==> src/rtl/smpl_cnt_pkg.sv <==
// Shared types, error-bit indices and lane-matching helper for the hit-count scoreboard.
package smpl_cnt_pkg;
  localparam int MAX_LANES = 8;
  localparam int TAG_W_MAX = 32;
  localparam int CNT_W_MAX = 32;

  localparam int ERR_OVF = 0;
  localparam int ERR_DUP = 1;
  localparam int ERR_UNK = 2;
  localparam int ERR_ORD = 3;
  localparam int ERR_SAT = 4;

  // Fields are held at maximum width; instances zero-extend into them.
  typedef struct packed {
    logic                 valid;
    logic [TAG_W_MAX-1:0] tag;
    logic [CNT_W_MAX-1:0] cnt;
    logic                 sat;
  } smpl_cnt_entry_t;

  function automatic logic [3:0] lane_match_count(
    input logic [MAX_LANES-1:0]                hit_valid,
    input logic [MAX_LANES-1:0][TAG_W_MAX-1:0] hit_tags,
    input logic [TAG_W_MAX-1:0]                tag
  );
    logic [3:0] n;
    n = '0;
    for (int l = 0; l < MAX_LANES; l++) begin
      if (hit_valid[l] && (hit_tags[l] == tag)) n = n + 4'd1;
    end
    return n;
  endfunction
endpackage

==> src/rtl/smpl_cnt_entry.sv <==
// One scoreboard slot: allocate, saturating hit accumulate, clear on retire.
module smpl_cnt_entry
  import smpl_cnt_pkg::*;
#(
  parameter int TAG_W     = 8,
  parameter int HIT_LANES = 2,
  parameter int CNT_W     = 16
) (
  input  logic                       clk,
  input  logic                       rst,
  input  logic                       alloc,
  input  logic [TAG_W-1:0]           alloc_tag,
  input  logic                       clear,
  input  logic [HIT_LANES-1:0]       hit_valid,
  input  logic [HIT_LANES*TAG_W-1:0] hit_tag,
  output logic                       valid,
  output logic [TAG_W-1:0]           tag,
  output logic [CNT_W-1:0]           cnt_next,
  output logic                       sat_next,
  output logic                       sat_hit,
  output logic [HIT_LANES-1:0]       match
);
  localparam logic [CNT_W_MAX-1:0] CNT_MAX = CNT_W_MAX'({CNT_W{1'b1}});

  smpl_cnt_entry_t                     q_reg;
  logic [MAX_LANES-1:0]                hv_pad;
  logic [MAX_LANES-1:0][TAG_W_MAX-1:0] ht_pad;
  logic [TAG_W_MAX-1:0]                atag_pad;
  logic [3:0]                          own_n;
  logic [3:0]                          new_n;
  logic [CNT_W_MAX:0]                  sum;
  logic [CNT_W_MAX-1:0]                cnt_full_next;

  always_comb begin
    hv_pad   = '0;
    ht_pad   = '0;
    atag_pad = '0;
    atag_pad[TAG_W-1:0] = alloc_tag;
    for (int l = 0; l < HIT_LANES; l++) begin
      hv_pad[l]            = hit_valid[l];
      ht_pad[l][TAG_W-1:0] = hit_tag[l*TAG_W +: TAG_W];
    end
    own_n = q_reg.valid ? lane_match_count(hv_pad, ht_pad, q_reg.tag) : 4'd0;
    new_n = alloc ? lane_match_count(hv_pad, ht_pad, atag_pad) : 4'd0;
    sum           = {1'b0, q_reg.cnt} + (CNT_W_MAX+1)'(own_n);
    sat_hit       = sum > {1'b0, CNT_MAX};
    cnt_full_next = sat_hit ? CNT_MAX : sum[CNT_W_MAX-1:0];
  end

  // A lane is claimed by the live tag or by a tag being allocated this cycle.
  generate
    for (genvar gi = 0; gi < HIT_LANES; gi++) begin : g_match
      assign match[gi] = hit_valid[gi] &&
        ((q_reg.valid && (hit_tag[gi*TAG_W +: TAG_W] == q_reg.tag[TAG_W-1:0])) ||
         (alloc && (hit_tag[gi*TAG_W +: TAG_W] == alloc_tag)));
    end
  endgenerate

  assign valid    = q_reg.valid;
  assign tag      = q_reg.tag[TAG_W-1:0];
  assign cnt_next = cnt_full_next[CNT_W-1:0];
  assign sat_next = q_reg.sat | sat_hit;

  // Allocation wins over clear: when full, retire and refill hit the same slot.
  always_ff @(posedge clk) begin
    if (rst) begin
      q_reg <= '0;
    end else if (alloc) begin
      q_reg.valid <= 1'b1;
      q_reg.tag   <= atag_pad;
      q_reg.cnt   <= CNT_W_MAX'(new_n);
      q_reg.sat   <= 1'b0;
    end else if (clear) begin
      q_reg <= '0;
    end else if (q_reg.valid) begin
      q_reg.cnt <= cnt_full_next;
      q_reg.sat <= q_reg.sat | sat_hit;
    end
  end
endmodule

==> src/rtl/smpl_cnt_tracker.sv <==
// In-order hit-count scoreboard: counts tagged hits per triangle and reports pass/fail on retire.
module smpl_cnt_tracker
  import smpl_cnt_pkg::*;
#(
  parameter int TAG_W     = 8,
  parameter int DEPTH     = 4,
  parameter int HIT_LANES = 2,
  parameter int CNT_W     = 16
) (
  input  logic                       clk,
  input  logic                       rst,
  input  logic                       tri_start_R16H,
  input  logic [TAG_W-1:0]           tri_tag_R16U,
  input  logic [HIT_LANES-1:0]       hit_valid_R18H,
  input  logic [HIT_LANES*TAG_W-1:0] hit_tag_R18U,
  input  logic                       tri_end_RnnH,
  input  logic [TAG_W-1:0]           end_tag_RnnU,
  input  logic [CNT_W-1:0]           exp_cnt_RnnU,
  output logic                       chk_valid_RnnH,
  output logic                       chk_pass_RnnH,
  output logic [TAG_W-1:0]           chk_tag_RnnU,
  output logic [CNT_W-1:0]           chk_cnt_RnnU,
  output logic [CNT_W-1:0]           chk_exp_RnnU,
  output logic [$clog2(DEPTH):0]     in_flight_RnnU,
  output logic                       full_RnnH,
  output logic [4:0]                 err_RnnU
);
  localparam int PTR_W = $clog2(DEPTH);

  logic [PTR_W-1:0]     head_reg, tail_reg;
  logic [PTR_W:0]       occ_reg, occ_next;
  logic [4:0]           err_reg, err_next;
  logic                 chk_valid_reg, chk_pass_reg, full_reg;
  logic [TAG_W-1:0]     chk_tag_reg;
  logic [CNT_W-1:0]     chk_cnt_reg, chk_exp_reg;

  logic [DEPTH-1:0]     ent_valid, ent_sat_next, ent_sat_hit, ent_alloc, ent_clear;
  logic [TAG_W-1:0]     ent_tag      [DEPTH];
  logic [CNT_W-1:0]     ent_cnt_next [DEPTH];
  logic [HIT_LANES-1:0] ent_match    [DEPTH];

  logic end_ok, start_ok, is_full, dup, lane_unk;
  logic [HIT_LANES-1:0] lane_known;

  generate
    for (genvar gi = 0; gi < DEPTH; gi++) begin : g_entry
      assign ent_alloc[gi] = start_ok && (tail_reg == PTR_W'(gi));
      assign ent_clear[gi] = end_ok && (head_reg == PTR_W'(gi));
      smpl_cnt_entry #(.TAG_W(TAG_W), .HIT_LANES(HIT_LANES), .CNT_W(CNT_W)) u_entry (
        .clk       (clk),
        .rst       (rst),
        .alloc     (ent_alloc[gi]),
        .alloc_tag (tri_tag_R16U),
        .clear     (ent_clear[gi]),
        .hit_valid (hit_valid_R18H),
        .hit_tag   (hit_tag_R18U),
        .valid     (ent_valid[gi]),
        .tag       (ent_tag[gi]),
        .cnt_next  (ent_cnt_next[gi]),
        .sat_next  (ent_sat_next[gi]),
        .sat_hit   (ent_sat_hit[gi]),
        .match     (ent_match[gi])
      );
    end
  endgenerate

  always_comb begin
    end_ok     = tri_end_RnnH && ent_valid[head_reg] && (ent_tag[head_reg] == end_tag_RnnU);
    is_full    = (occ_reg == (PTR_W+1)'(DEPTH)) && !end_ok;
    dup        = 1'b0;
    lane_known = '0;
    // The head being retired this cycle no longer counts as holding its tag.
    for (int i = 0; i < DEPTH; i++) begin
      if (ent_valid[i] && (ent_tag[i] == tri_tag_R16U) && !(end_ok && (head_reg == PTR_W'(i))))
        dup = 1'b1;
      lane_known = lane_known | ent_match[i];
    end
    start_ok = tri_start_R16H && !is_full && !dup;
    lane_unk = |(hit_valid_R18H & ~lane_known);
    occ_next = occ_reg + (PTR_W+1)'(start_ok) - (PTR_W+1)'(end_ok);

    err_next          = err_reg;
    err_next[ERR_OVF] = err_reg[ERR_OVF] | (tri_start_R16H && is_full);
    err_next[ERR_DUP] = err_reg[ERR_DUP] | (tri_start_R16H && !is_full && dup);
    err_next[ERR_UNK] = err_reg[ERR_UNK] | lane_unk;
    err_next[ERR_ORD] = err_reg[ERR_ORD] | (tri_end_RnnH && !end_ok);
    err_next[ERR_SAT] = err_reg[ERR_SAT] | (|ent_sat_hit);
  end

  always_ff @(posedge clk) begin
    if (rst) begin
      head_reg      <= '0;
      tail_reg      <= '0;
      occ_reg       <= '0;
      full_reg      <= 1'b0;
      err_reg       <= '0;
      chk_valid_reg <= 1'b0;
      chk_pass_reg  <= 1'b0;
      chk_tag_reg   <= '0;
      chk_cnt_reg   <= '0;
      chk_exp_reg   <= '0;
    end else begin
      head_reg      <= head_reg + PTR_W'(end_ok);
      tail_reg      <= tail_reg + PTR_W'(start_ok);
      occ_reg       <= occ_next;
      full_reg      <= (occ_next == (PTR_W+1)'(DEPTH));
      err_reg       <= err_next;
      chk_valid_reg <= end_ok;
      if (end_ok) begin
        chk_tag_reg  <= end_tag_RnnU;
        chk_cnt_reg  <= ent_cnt_next[head_reg];
        chk_exp_reg  <= exp_cnt_RnnU;
        chk_pass_reg <= (ent_cnt_next[head_reg] == exp_cnt_RnnU) && !ent_sat_next[head_reg];
      end
    end
  end

  assign chk_valid_RnnH = chk_valid_reg;
  assign chk_pass_RnnH  = chk_pass_reg;
  assign chk_tag_RnnU   = chk_tag_reg;
  assign chk_cnt_RnnU   = chk_cnt_reg;
  assign chk_exp_RnnU   = chk_exp_reg;
  assign in_flight_RnnU = occ_reg;
  assign full_RnnH      = full_reg;
  assign err_RnnU       = err_reg;
endmodule

==> config.mk <==
export PLATFORM = ihp-sg13g2
export DESIGN_NAME = smpl_cnt_tracker
export DESIGN_NICKNAME = d
export VERILOG_FILES = /design/src/rtl/smpl_cnt_pkg.sv /design/src/rtl/smpl_cnt_entry.sv /design/src/rtl/smpl_cnt_tracker.sv
export SDC_FILE = /design/constraint.sdc
export NUM_CORES = 1
export LEC_CHECK = 0
export BUFFER_PORTS_ARGS = -buffer_cell sg13g2_buf_2
export CAP_MARGIN = 5
export CORE_MARGIN = 24
export CORE_UTILIZATION = 40
export DETAILED_ROUTE_END_ITERATION = 10
export PLACE_DENSITY = 0.57
export RECOVER_POWER = 100
export SETUP_SLACK_MARGIN = 0.2
export SYNTH_ARGS = -nofsm -noshare
export SYNTH_HDL_FRONTEND = slang
export SYNTH_SLANG_ARGS = --single-unit
==> constraint.sdc <==
create_clock -name clk -period 3.9 [get_ports clk]
set_input_delay 0.39 -clock clk [delete_from_list [all_inputs] [get_ports clk]]
set_output_delay 0.39 -clock clk [all_outputs]
set_load 0.02 [all_outputs]
### Word level (Yosys, flattened, before mapping)

Index checks and enable logic that the tools add are counted.

* flip-flop bits (word level): 223
* output and inout bits: 51
* input port bits: 54
* logic and storage cells: 227

* order comparisons: 6
* $add $sub $neg: 13
* reduce and logical (&&, ||, !) cells: 91
* equal/unequal tests: 24
* bitwise logic cells: 15
* mux-type cells: 48

Operators by type and width (number)
* two-way mux 33 bit: 12
* two-way mux 66 bit: 4
* adder 32 x 4 -> 33 bit: 4
* greater-than comparator 33 x 16 -> 1 bit (second input constant): 4
* two-way mux 32 bit: 4
* equality test 8 bit: 15
* logical AND 1 bit: 59
* two-way mux 4 bit: 9
* binary-select mux 16 bit (select 2 bit): 1
* two-way mux 16 bit: 2
* binary-select mux 8 bit (select 2 bit): 1
* equality test 16 bit: 1
* two-way mux 8 bit: 2
* nonzero test 3 bit: 4
* OR reduction 3 bit: 4
* two-way mux 1 bit: 11
* adder 1 x 1 -> 2 bit (second input constant): 5
* bitwise OR 1 bit: 9
* equality test 2 bit (second input constant): 4
* logical NOT 1 bit: 8
* logical OR 1 bit: 8
* nonzero test 2 bit: 4
* equality test 3 bit (second input constant): 2
* bitwise OR 2 bit: 3
* 13 further kinds: 17

### Depth between registers and ports, before layout

Gate-level depths: netlist of run 1.

* word-level depth: 26
* mapped depth: 17
* gate-level depth less buffers: 11

### Cells and area by module

A second synthesis of run 1 with hierarchy kept.

* cells, all modules: 1364
* area, all modules: 21237.3 µm²

Modules (own cells, without submodules)
* smpl_cnt_entry (g_entry[0].u_entry ...): cells an instance 243, times used 3, seq. area each 1273.7 µm², area each 3614.3 µm²
* smpl_cnt_tracker: cells an instance 406, times used 1, seq. area each 2694.4 µm², area each 6956.3 µm²
* smpl_cnt_entry (g_entry[3].u_entry): cells an instance 229, times used 1, seq. area each 1273.7 µm², area each 3438.2 µm²

### Least setup slack after synthesis of run 1

Ideal clock, no wire load.

* kind: input to register
* from: in hit_tag_R18U[14]
* to: reg chk_pass_reg (netlist: chk_pass_RnnH)
* arrival time: 2.132 ns
* stages on the path: 14
* buffers on the path: 3
* required time: 3.771 ns
* setup time: 0.129 ns
* slack: 1.639 ns
* path through: buf_8 -> xnor2_1 -> nand4_1 -> nor4_2 -> a221oi_1 -> buf_4 -> buf_16 -> mux2_1 -> a221oi_1 -> nand4_1 -> xor2_1 -> nor4_2 -> nand4_1 -> o21ai_1

* word-level cells in the longest chain between the ends: 12
* elaborated cells between the ends (all ways): 40
* those cells by class: add/sub (4); order compare (4); eq/ne (5); mux (17); bitwise (4); reduce/logical (6)

RTL lines
* start: declaration: RTL line smpl_cnt_tracker.sv:15 `input logic [HIT_LANES*TAG_W-1:0] hit_tag_R18U,`
* equality test 8 bit: RTL line smpl_cnt_pkg.sv:29 `if (hit_valid[l] && (hit_tags[l] == tag)) n = n + 4'd1;`
* logical AND 1 bit: RTL line smpl_cnt_pkg.sv:29
* two-way mux 4 bit: RTL line smpl_cnt_pkg.sv:29
* two-way mux 4 bit: RTL line smpl_cnt_entry.sv:43 `own_n = q_reg.valid ? lane_match_count(hv_pad, ht_pad, q_reg.tag) : 4'd0;`
* adder 32 x 4 -> 33 bit: RTL line smpl_cnt_entry.sv:45 `sum = {1'b0, q_reg.cnt} + (CNT_W_MAX+1)'(own_n);`
* greater-than comparator 33 x 16 -> 1 bit: RTL line smpl_cnt_entry.sv:46 `sat_hit = sum > {1'b0, CNT_MAX};`
* two-way mux 32 bit: RTL line smpl_cnt_entry.sv:47 `cnt_full_next = sat_hit ? CNT_MAX : sum[CNT_W_MAX-1:0];`
* binary-select mux 16 bit (select 2 bit): RTL line smpl_cnt_tracker.sv:113 `chk_pass_reg <= (ent_cnt_next[head_reg] == exp_cnt_RnnU) && !ent_sat_next[head_reg];`
* two-way mux 16 bit (not written as such) (2 in series): RTL line smpl_cnt_tracker.sv:113
* equality test 16 bit: RTL line smpl_cnt_tracker.sv:113
* logical AND 1 bit (*): RTL line smpl_cnt_tracker.sv:113
* end signal: assignment: RTL line smpl_cnt_tracker.sv:113
* end: declaration: RTL line smpl_cnt_tracker.sv:33 `logic chk_valid_reg, chk_pass_reg, full_reg;`

Mark *: on every way between the ends. The rest lies on a longest branch, timed or not. The select of a mux whose other input is x is not followed.
A chain may end at the register's enable or synchronous reset.

### Worst setup path in the final report of run 1

* from: reg head_reg[0]
* to: reg g_entry[1].u_entry.q_reg[7] in the netlist's numbering

* word-level cells in the longest chain between the ends: 17
* elaborated cells between the ends (all ways): 37
* those cells by class: eq/ne (4); mux (9); bitwise (1); reduce/logical (23)

RTL lines
* start: declaration: RTL line smpl_cnt_tracker.sv:30 `logic [PTR_W-1:0] head_reg, tail_reg;`
* start signal: assignment: RTL line smpl_cnt_tracker.sv:103 `head_reg <= head_reg + PTR_W'(end_ok);`
* inverter 2 -> 3 bit (not written as such): RTL line smpl_cnt_tracker.sv:68 `end_ok = tri_end_RnnH && ent_valid[head_reg] && (ent_tag[head_reg] == end_tag_RnnU);`
* binary-select mux 8 bit (select 2 bit): RTL line smpl_cnt_tracker.sv:68
* two-way mux 8 bit (not written as such) (2 in series): RTL line smpl_cnt_tracker.sv:68
* equality test 8 bit: RTL line smpl_cnt_tracker.sv:68
* logical AND 1 bit: RTL line smpl_cnt_tracker.sv:68
* logical AND 1 bit: RTL line smpl_cnt_tracker.sv:74 `if (ent_valid[i] && (ent_tag[i] == tri_tag_R16U) && !(end_ok && (head_reg == PTR_W'(i))))`
* logical NOT 1 bit: RTL line smpl_cnt_tracker.sv:74
* logical AND 1 bit: RTL line smpl_cnt_tracker.sv:74
* two-way mux 1 bit (4 in series): RTL line smpl_cnt_tracker.sv:74
* logical NOT 1 bit: RTL line smpl_cnt_tracker.sv:78 `start_ok = tri_start_R16H && !is_full && !dup;`
* logical AND 1 bit: RTL line smpl_cnt_tracker.sv:78
* logical AND 1 bit: RTL line smpl_cnt_tracker.sv:47 `assign ent_alloc[gi] = start_ok && (tail_reg == PTR_W'(gi));`
* OR reduction 3 bit (no line) (*)
* end: declaration: RTL line smpl_cnt_entry.sv:25 `smpl_cnt_entry_t q_reg;`

Marks and branches as above.

==> results by group, run 1 <==
Outcome
  • Status: complete, but fails checks
  • Violated checks: fanout limit

Floorplanning
  • Starting density of the core: 40.6%
  • Well-Tap Cells: 0
  • I/O pin count: 105
  • Standard-cell row count: 61
  • Chip Height: 282 µm
  • Die Span X: approximately 280 µm
  • Total die area: 79,400 µm²
  • Core ar.: 53,800 µm²

Detailed routing
  • Remaining DRCs: 0
  • Routed wl Metal3: 22,800 µm
  • Via/cell ratio: 6.43
  • Routed WL: 54,500 µm
  • Routed Metal2 length: 28,400 µm
  • Metal4 wire length: 3280 µm
  • First-pass iteration count of the detailed router: 5
  • Via count: 11,203
  • Initial drt markers: 687
  • DR top layer: Metal5
  • ANT nets after route: 0
  • DR WL/cell: approximately 31 µm

Timing
  • Final Max Tran Viols: 0
  • Slew Limit Headroom: 73.0%
  • Max-fanout violation count: 1
  • Setup ws final: between 0.7 and 0.8 ns
  • Worst Skew: roughly 0.011 ns
  • Total negative slack: 0 ns
  • Hold_ws: around 0.21 ns
  • Endpoints failing hold: 0
  • Highest clock rate: about 320 MHz
  • Worst slew pin tran: 0.677 ns
  • Period utilization: 81.1%
  • Tmin final: between 3 and 4 ns
  • RSZ-0062 raised after global routing: no
  • # setup viols final: 0

Setup path
  • CP top delay family: simple AND/OR/NAND/NOR gates
  • RR Startpoint: head_reg[0]
  • WS Path Type: flop to flop
  • R2R depth: 14
  • Worst-path cell chain: buf_1 -> mux4_1 -> xnor2_1 -> nand4_1 -> nor2_1 -> nand2_1 -> o21ai_1 -> and2_1 -> buf_1 -> nand3_1 -> and2_1 -> nand2_1 -> buf_1 -> nor3_1
  • Crit path top cell by count: buf_1
  • Critical path startpoint: head_reg[0]
  • Critical Path Slowest Stage Cell: buf_1
  • CP max FO: 8
  • CP Data Required Time: between 4 and 5 ns
  • Max incr delay on CP: around 0.38 ns
  • Critical Path Sink Type: flop
  • Cell depth of the worst setup path: 14
  • Crit path launch type: flop
  • CP Buf/Inv Count: 3
  • CP arrival: 3.41 ns

Logic synthesis
  • Area leader, netlist: dfrbpq_1
  • Sequential fraction of the synthesis area: 35.6%
  • Synth area leaders: dfrbpq_1 36%, xnor2_1 8.1%, nand2_1 5.2%, nor2_1 4.9%, a21oi_1 3.8%
  • Yosys reg bits: roughly 160
  • Count leader, synth: dfrbpq_1
  • Post-synth top cells: 159 x dfrbpq_1, 158 x nand2_1, 147 x nor2_1
  • Count of different cell masters after synthesis: 35
  • Yosys top cell area share: 35.6%
  • Synth Cell Area: 21,900 µm²
  • Cell count after synthesis: about 1,500
  • Most used DFF post-synth: dfrbpq_1
  • Syn. warnings: 1
  • Mean Syn Cell Area: 14.4 µm²

Power and ir drop
  • Final Power: 4.32 mW
  • VDD IR max: 0.00430 V
  • P per Cell Area: approximately 180 nW/µm²
  • Static leakage: 1950 nW

Placement
  • IO Port Bufs: 104
  • Post-place instance area: 22,600 µm²
  • Dpl cells: 1,691
  • Post-Place Worst Slack: 0.780 ns
  • Final HPWL DP: 44,000 µm
  • Gpl congestion: 0.532

Clock network
  • Clk sinks: 159
  • Clock Latency Late Sink: 0.38 ns
  • Post-cts sizing count: 0
  • CTS buffer count: 49
  • Post-CTS Hold Fix Bufs: 0
  • Setup bufs post-CTS: 0
  • CTS tree: done
  • Clk slew on worst S/H paths: 0.03 ns
  • Htree depth: 5
  • Clock buffer depth: 3
  • Clock root buffer: buf_8

Cells and area
  • Register Area: 7790 µm²
  • Fill cells: 3,326
  • Footprint of the multi-input gates: 11,700 µm²
  • Fin area: roughly 24,000 µm²
  • Final core utilization: between 40% and 50%
  • Final-stage net count: 1,796
  • # diodes: 0
  • Area Growth Syn to Fin: 9.91%
  • Layout Cells excl Fill: 1,741
  • Share of cells above drive strength 1: 6.38%
  • Max reg flops: 68

Global route
  • Grt total ovfl: 0
  • Antenna violations before repair: 0
  • Global-route wire length before repair: between 80,000 and 90,000 µm
  • Vias in the first global route: ~11,000
  • Total track usage: about 8.9%
  • Largest net degree at the start of global routing: 17

Worst hold path
  • WHS Path Cells: 3
  • Hold Path Class: input pin to flop
  • Worst hold start: end_tag_RnnU[4]

Run
  • Max Cap Viol: 0
## worst min-delay path, cell delays in order
cell and delay, ns:
buf_2 0.07, nand2_1 0.04, a21oi_1 0.05
## final timing paths
| path | endpoint | slack, ns |
|---|---|---|
| worst max register to register | g_entry[1].u_entry.q_reg[7] | 0.74 |
| worst max-delay path | g_entry[1].u_entry.q_reg[7] | 0.74 |
| worst min-delay path | chk_tag_RnnU[4] | 0.21 |
| worst min register to register | err_RnnU[1] | 0.28 |
## layout by cell type (no fill, tap or decap), types with 15 or more instances in the layout
cell      instances
a221oi_1         18
nor2_1          147
buf_8            33
dfrbpq_1        159
nor4_1           35
nand4_1          50
a22oi_1          17
buf_16           16
xor2_1           33
mux2_1           28
buf_2            54
inv_1            71
and4_1           15
xnor2_1         122
buf_1           138
and3_1           19
nand2b_1         18
nor3_1           66
o21ai_1          91
tiehi           159
nand2_1         158
nand3_1          67
and2_1           40
a21oi_1          92
## power breakdown
group	internal, mW	switching (mW)
registers	2.24	0.0292
logic	0.0879	0.153
clock network	1.22	0.594
## per-layer routing
layer   GRT usage, %  vias up
Metal5             0        -
Metal4         0.390        4
Metal3          13.5      384
Metal2          22.9     5242
Metal1             -     5573
## kinds of logic after synthesis
group,after synthesis,share of synthesized area (%)
flops,159,35.6
xor+xnor,155,10.3
compound gates,232,10.5
mux,41,4.59
simple gates,683,28.2
other cells,1,0.0332
buf+inv,247,10.8
## cell type report
| class | instances | area share, % |
|---|---|---|
| Multi-Input combinational cell | 1111 | 48.7 |
| Timing Repair Buffer | 192 | 6.21 |
| Tie cell | 159 | 4.80 |
| Sequential cell | 159 | 32.4 |
| Clock buffer | 49 | 6.26 |
| Clock inverter | 1 | 0.0227 |
| Inverter | 70 | 1.59 |
Note: power is estimated with default switching activity, not from simulation.
==> run 2: changes to the inputs <==
Settings changed: ABC_AREA set to 1, PLACE_DENSITY 0.57 to 0.58.
Clock period 3.9 ns to 3.2 ns, I/O delays scaled along.
==> results by group, run 2 <==
Cells and area
  • Final-stage net count: 1,855
  • Max reg flops: 68
  • Area Growth Syn to Fin: 13.7%
  • Most frequent cells in the layout: 233 x nand2_1, 187 x buf_1, 159 x tiehi
  • Layout Cells excl Fill: 1,800
  • Footprint of the multi-input gates: 10,000 µm²
  • Commonest non-fill, non-tap cell in the layout: nand2_1
  • Register Area: 7840 µm²
  • Fill cells: 3,164
  • # diodes: 0
  • Share of cells above drive strength 1: ~15%

Global route
  • Vias in the first global route: around 10,000
  • Antenna violations before repair: 0
  • Largest net degree at the start of global routing: 17
  • Total track usage: 8.14%
  • Grt total ovfl: 0
  • Global-route wire length before repair: 71,600 µm

Timing
  • Highest clock rate: 351 MHz
  • Setup ws final: approximately 0.35 ns
  • Endpoints failing hold: 0
  • Total negative slack: 0 ns
  • RSZ-0062 raised after global routing: yes
  • Tmin final: around 2.9 ns
  • Worst slew pin tran: about 0.31 ns
  • Period utilization: 89.1%
  • Max-fanout violation count: 1
  • Worst Skew: 0.0127 ns
  • # setup viols final: 0
  • Final Max Tran Viols: 0
  • Slew Limit Headroom: 87.7%

Logic synthesis
  • Synth Cell Area: 20,600 µm²
  • Count leader, synth: nand2_1
  • Synth area leaders: dfrbpq_1 38%, nand2_1 8.5%, xnor2_1 7.6%, buf_8 7.3%, a21oi_1 4.9%
  • Mean Syn Cell Area: 14.3 µm²
  • Sequential fraction of the synthesis area: 37.8%
  • Post-synth top cells: 242 x nand2_1, 159 x dfrbpq_1, 133 x inv_1
  • Count of different cell masters after synthesis: 37
  • Cell count after synthesis: 1,445
  • Yosys reg bits: roughly 160
  • Yosys top cell area share: roughly 38%
  • Area leader, netlist: dfrbpq_1
  • Syn. warnings: 1
  • Most used DFF post-synth: dfrbpq_1

Setup path
  • Critical Path Sink Type: flop
  • WS Path Type: flop to flop
  • RR Startpoint: head_reg[1]
  • CP top delay family: simple AND/OR/NAND/NOR gates
  • Max incr delay on CP: 0.32 ns
  • CP max FO: 8
  • Crit path launch type: flop
  • R2R depth: 23
  • Setup crit end: g_entry[2].u_entry.tag[3]
  • CP arrival: about 3.1 ns
  • CP Data Required Time: 3.45 ns
  • Worst-path cell chain: inv_1 -> nor2_2 -> buf_1 -> a221oi_1 -> nor2_1 -> nor2_2 -> nand4_1 -> nor4_2 -> nand2_1 -> inv_8 -> nand2_1 -> a22oi_1 -> nor2b_2 -> nand2_2 -> inv_2 -> nand2_2 -> nor2_2 -> inv_2 -> nand2_1 -> inv_4 -> buf_2 -> a22oi_1 -> nor2_1
  • CP Buf/Inv Count: 7
  • Critical path startpoint: head_reg[1]
  • Flop2flop setup slack: 0.35 ns
  • Critical Path Slowest Stage Cell: a221oi_1
  • Reg-to-reg endpoint: g_entry[2].u_entry.tag[3]
  • Cell depth of the worst setup path: 23

Placement
  • Gpl congestion: just over 0.5
  • IO Port Bufs: around 100
  • Final HPWL DP: 38,000 µm
  • Dpl cells: 1,691
  • Post-Place Worst Slack: -0.0467 ns

Detailed routing
  • Remaining DRCs: 0
  • DR WL/cell: 26.3 µm
  • Routed WL: 47,400 µm
  • Via count: between 10,000 and 15,000
  • First-pass iteration count of the detailed router: 4
  • Via/cell ratio: 5.74
  • ANT nets after route: 0
  • Initial drt markers: 534

Floorplanning
  • Standard-cell row count: 59
  • Total die area: 75,600 µm²
  • I/O pin count: 105
  • Well-Tap Cells: 0
  • Starting density of the core: 40.8%
  • Chip Height: 275 µm
  • Core ar.: 50,500 µm²
  • Die Span X: 275 µm

Clock network
  • Clock buffer depth: 3
  • CTS tree: done
  • Htree depth: 5
  • Clk slew on worst S/H paths: 0.03 ns
  • Post-CTS Hold Fix Bufs: 0
  • Clock root buffer: buf_8
  • Clock Latency Late Sink: roughly 0.38 ns
  • Clk sinks: approximately 160
  • CTS buffer count: 49

Power and ir drop
  • VDD IR max: a little under 0.004 V
  • Static leakage: 1780 nW
  • P per Cell Area: 233 nW/µm²

Worst hold path
  • Hold Path Class: input pin to flop

Outcome
  • Status: complete, but fails checks
  • Violated checks: fanout limit

Run
  • Max Cap Viol: 0
==> run 2: area by class of cell <==
class                   instances  share of cell area (%)
multi-input cells            1026                    42.8
flip-flops and latches        159                    33.5
repair buffers                260                    8.78
clock buffers                  49                    6.42
tie cells                     159                    4.93
inverters                     146                    3.58
clock inverters                 1                  0.0232
==> run 2: power by group <==
group | internal, mW | switching, mW
Sequential | 2.76 | 0.0478
Combinational | 0.160 | 0.285
Clock | 1.48 | 0.722
==> run 2: worst min path at each step <==
stage / slack (ns) / cells after the start / start / to
finish: 0.14 / 3 / exp_cnt_RnnU[15] / chk_exp_RnnU[15]
global route: 0.11 / 3 / exp_cnt_RnnU[15] / chk_exp_RnnU[15]
CTS: 0.1 / 3 / exp_cnt_RnnU[15] / chk_exp_RnnU[15]
detailed placement: 0.28 / 2 / err_RnnU[0] / err_RnnU[0]
global placement: 0.27 / 2 / err_RnnU[3] / err_RnnU[3]
floorplan: 0.27 / 2 / g_entry[0].u_entry.q_reg[0] / g_entry[0].u_entry.q_reg[0]
==> run 2: cell families (layout without fill, tap and decap cells) <==
logic type             after synthesis  count (layout)  synth area share (%)
buffers and inverters              259             456                  13.8
flip-flops                         159             159                  37.8
XOR/XNOR                           139             139                  9.79
other                                1             159                0.0352
AND/OR/NAND/NOR                    636             636                  26.4
AO/OA/AOI/OAI                      251             251                  12.1
==> run 2: tightest hold or removal path, delay by kind of cell <==
family / cells / cell delay [ns]
buffers and inverters: 2 / 0.10
AO/OA/AOI/OAI: 1 / 0.06
==> run 2: through the flow <==
step                      cell area [µm²]  total power [mW]  hold WS [ns]  utilization, %
final                               23400              5.46         0.138            46.4
after global placement              21400              3.26         0.275            42.4
after detailed placement            21400              3.26         0.279            42.4
after global routing                23400              5.63         0.110            46.4
after floorplan                     21700              3.19         0.269               -
after CTS                           23000              5.47        0.0985            45.5
==> run 2: per-layer routing <==
layer	global-route usage, %	up-vias	wire, µm
Metal5	0	-	0
Metal4	0.163	0	2180
Metal3	12.8	297	20200
Metal2	20.4	4704	25000
Metal1	-	5322	-
==> run 2: what timing repair did <==
action / 4_1_cts / 5_1_grt
endpoints found under the hold margin: 0 / 0
resized for setup: 2 / 66
pin swaps: 4 / 39
setup endpoints to repair: 11 / 86
setup buffers: 9 / 50
==> run 3: changes to the inputs <==
Settings changed: PLACE_DENSITY 0.58 to 0.6.
Clock period 3.2 ns to 2.47 ns, I/O delays scaled along.
==> results by group, run 3 (synthesis gave the netlist of run 2 again) <==
Outcome
  • Status: complete, but fails checks
  • Violated checks: fanout limit, setup timing

Detailed routing
  • Initial drt markers: 629
  • ANT nets after route: 0
  • First-pass iteration count of the detailed router: 5
  • Routed WL: slightly above 50,000 µm
  • DR WL/cell: 24.2 µm
  • Via count: 11,651
  • Remaining DRCs: 0
  • Via/cell ratio: 5.44

Setup path
  • Crit path launch type: flop
  • Max incr delay on CP: 0.19 ns
  • Critical Path Sink Type: flop
  • CP arrival: between 3 and 4 ns
  • CP Data Required Time: approximately 2.7 ns
  • Critical Path Slowest Stage Cell: dfrbpq_2
  • Crit path top cell by count: buf_1
  • CP max FO: 5
  • WS Path Type: flop to flop

Placement
  • IO Port Bufs: between 100 and 150
  • Post-place instance area: around 24,000 µm²
  • Dpl cells: a little under 2,000
  • Final HPWL DP: around 40,000 µm
  • Gpl congestion: 0.530

Timing
  • Slew Limit Headroom: 86.5%
  • # setup viols final: 127
  • Tmin final: 2.80 ns
  • Final Max Tran Viols: 0
  • Hold_ws: 0.0743 ns
  • Highest clock rate: 357 MHz
  • Endpoints failing hold: 0
  • Worst Skew: 0.0267 ns
  • RSZ-0062 raised after global routing: yes
  • Period utilization: 113%
  • Total negative slack: -24.90 ns
  • Worst slew pin tran: roughly 0.34 ns
  • Max-fanout violation count: 1
  • Setup ws final: -0.328 ns

Power and ir drop
  • Sw Ratio: between 10% and 20%
  • P per Cell Area: 267 nW/µm²
  • Internal power: 5.87 mW
  • Static leakage: ~1600 nW
  • VDD IR max: 0.00763 V
  • Sequential power share: roughly 50%
  • Combinational power share: 11.4%
  • Total net switching power: 1.46 mW
  • Clock power frac: 39.2%

Global route
  • Global Route Metal2 Usage: about 22%
  • Grt total ovfl: 0
  • Antenna violations before repair: 0
  • Metal3 Usage GRT: 13.5%
  • Vias in the first global route: around 12,000
  • Global-route wire length before repair: 77,300 µm
  • Total track usage: 8.70%
  • Largest net degree at the start of global routing: 17
  • GR Layer Usage Metal4: less than 1%
  • GRT busiest layer: Metal2

Floorplanning
  • Total die area: 75,600 µm²
  • Chip Height: 275 µm
  • Well-Tap Cells: 0
  • I/O pin count: ~110
  • Core ar.: 50,500 µm²
  • Die Span X: 275 µm
  • Starting density of the core: 40.8%
  • Standard-cell row count: 59

Cells and area
  • Register Area: 7830 µm²
  • # diodes: 0
  • Fill cells: 2,926
  • Share of cells above drive strength 1: 23.0%
  • Area Growth Syn to Fin: 33.4%
  • Most frequent cells in the layout: 448 x buf_1, 187 x nand2_1, 159 x tiehi
  • Final-stage net count: around 2,200
  • Max reg flops: 68
  • Fin area: 27,500 µm²
  • Footprint of the multi-input gates: about 11,000 µm²
  • Commonest non-fill, non-tap cell in the layout: buf_1
  • Layout Cells excl Fill: 2,140
  • Final core utilization: a little over half

Clock network
  • CTS tree: done
  • Clock Latency Late Sink: 0.39 ns
  • Clk sinks: 159
  • Clock root buffer: buf_8
  • CTS buffer count: 49
  • Htree depth: 5
  • Clk slew on worst S/H paths: roughly 0.030 ns
  • Clock buffer depth: 3

Run
  • Max Cap Viol: 0

Worst hold path
  • Hold Path Class: input pin to flop
-- run 3: cell types whose count changed in the layout (fill, tap and decap cells not counted), moves of 12 or more --
cell / previous run / this run
inv_1: 135 / 123
buf_2: 66 / 91
buf_1: 187 / 448
nor2_2: 43 / 66
nand2_1: 233 / 187
nor2_1: 110 / 87
a21oi_2: 7 / 57
a21oi_1: 112 / 62
buf_8: 33 / 70
nand2_2: 39 / 85
-- run 3: critical path: cells and delay by family, from the launching register on --
kind            cells  cell delay (ns)
simple gates       10             0.63
compound gates      2             0.21
buf+inv            23             1.62
flops               1             0.19
-- run 3: layout make-up --
class | count | share of cell area (%)
multi-input cells | 1026 | 38.7
flip-flops and latches | 159 | 28.5
repair buffers | 600 | 19.9
clock buffers | 49 | 5.47
tie cells | 159 | 4.20
inverters | 146 | 3.18
clock inverters | 1 | 0.0198
-- run 3: final timing paths --
kind	start	to	slack [ns]	cells past startpoint
worst max-delay path	head_reg[0]	g_entry[0].u_entry.q_reg[4]	-0.33	35
worst min-delay path	tri_start_R16H	err_RnnU[0]	0.07	3
worst max register to register	head_reg[0]	g_entry[0].u_entry.q_reg[4]	-0.33	35
worst min register to register	chk_tag_RnnU[7]	chk_tag_RnnU[7]	0.28	2
-- run 3: metal layers --
layer	wire [µm]	share of wire, %
Metal5	51	0.098
Metal2	27300	53
Metal4	2820	5.4
Metal3	21700	42
-- run 3: through the flow --
stage | worst slack [ns] | power, mW
final | -0.328 | 7.34
after global routing | -0.539 | 7.57
after CTS | -0.218 | 7.31
after detailed placement | -0.433 | 4.33
after global placement | -0.443 | 4.33
after floorplan | 0.0398 | 4.13
-- run 3: power groups by stage --
stage | Combinational, mW | Sequential (mW) | Clock (mW)
final | 0.833 | 3.63 | 2.87
after global routing | 0.905 | 3.63 | 3.03
after CTS | 0.774 | 3.63 | 2.91
after detailed placement | 0.681 | 3.65 | 0
after global placement | 0.677 | 3.65 | 0
after floorplan | 0.494 | 3.64 | 0
-- run 3: timing repair --
item                                    4_1_cts  5_1_grt
setup buffers                                94       35
pin swaps                                    61       62
endpoints found under the setup margin      137      146
resized for setup                           165      118
hold buffers                                  0        0
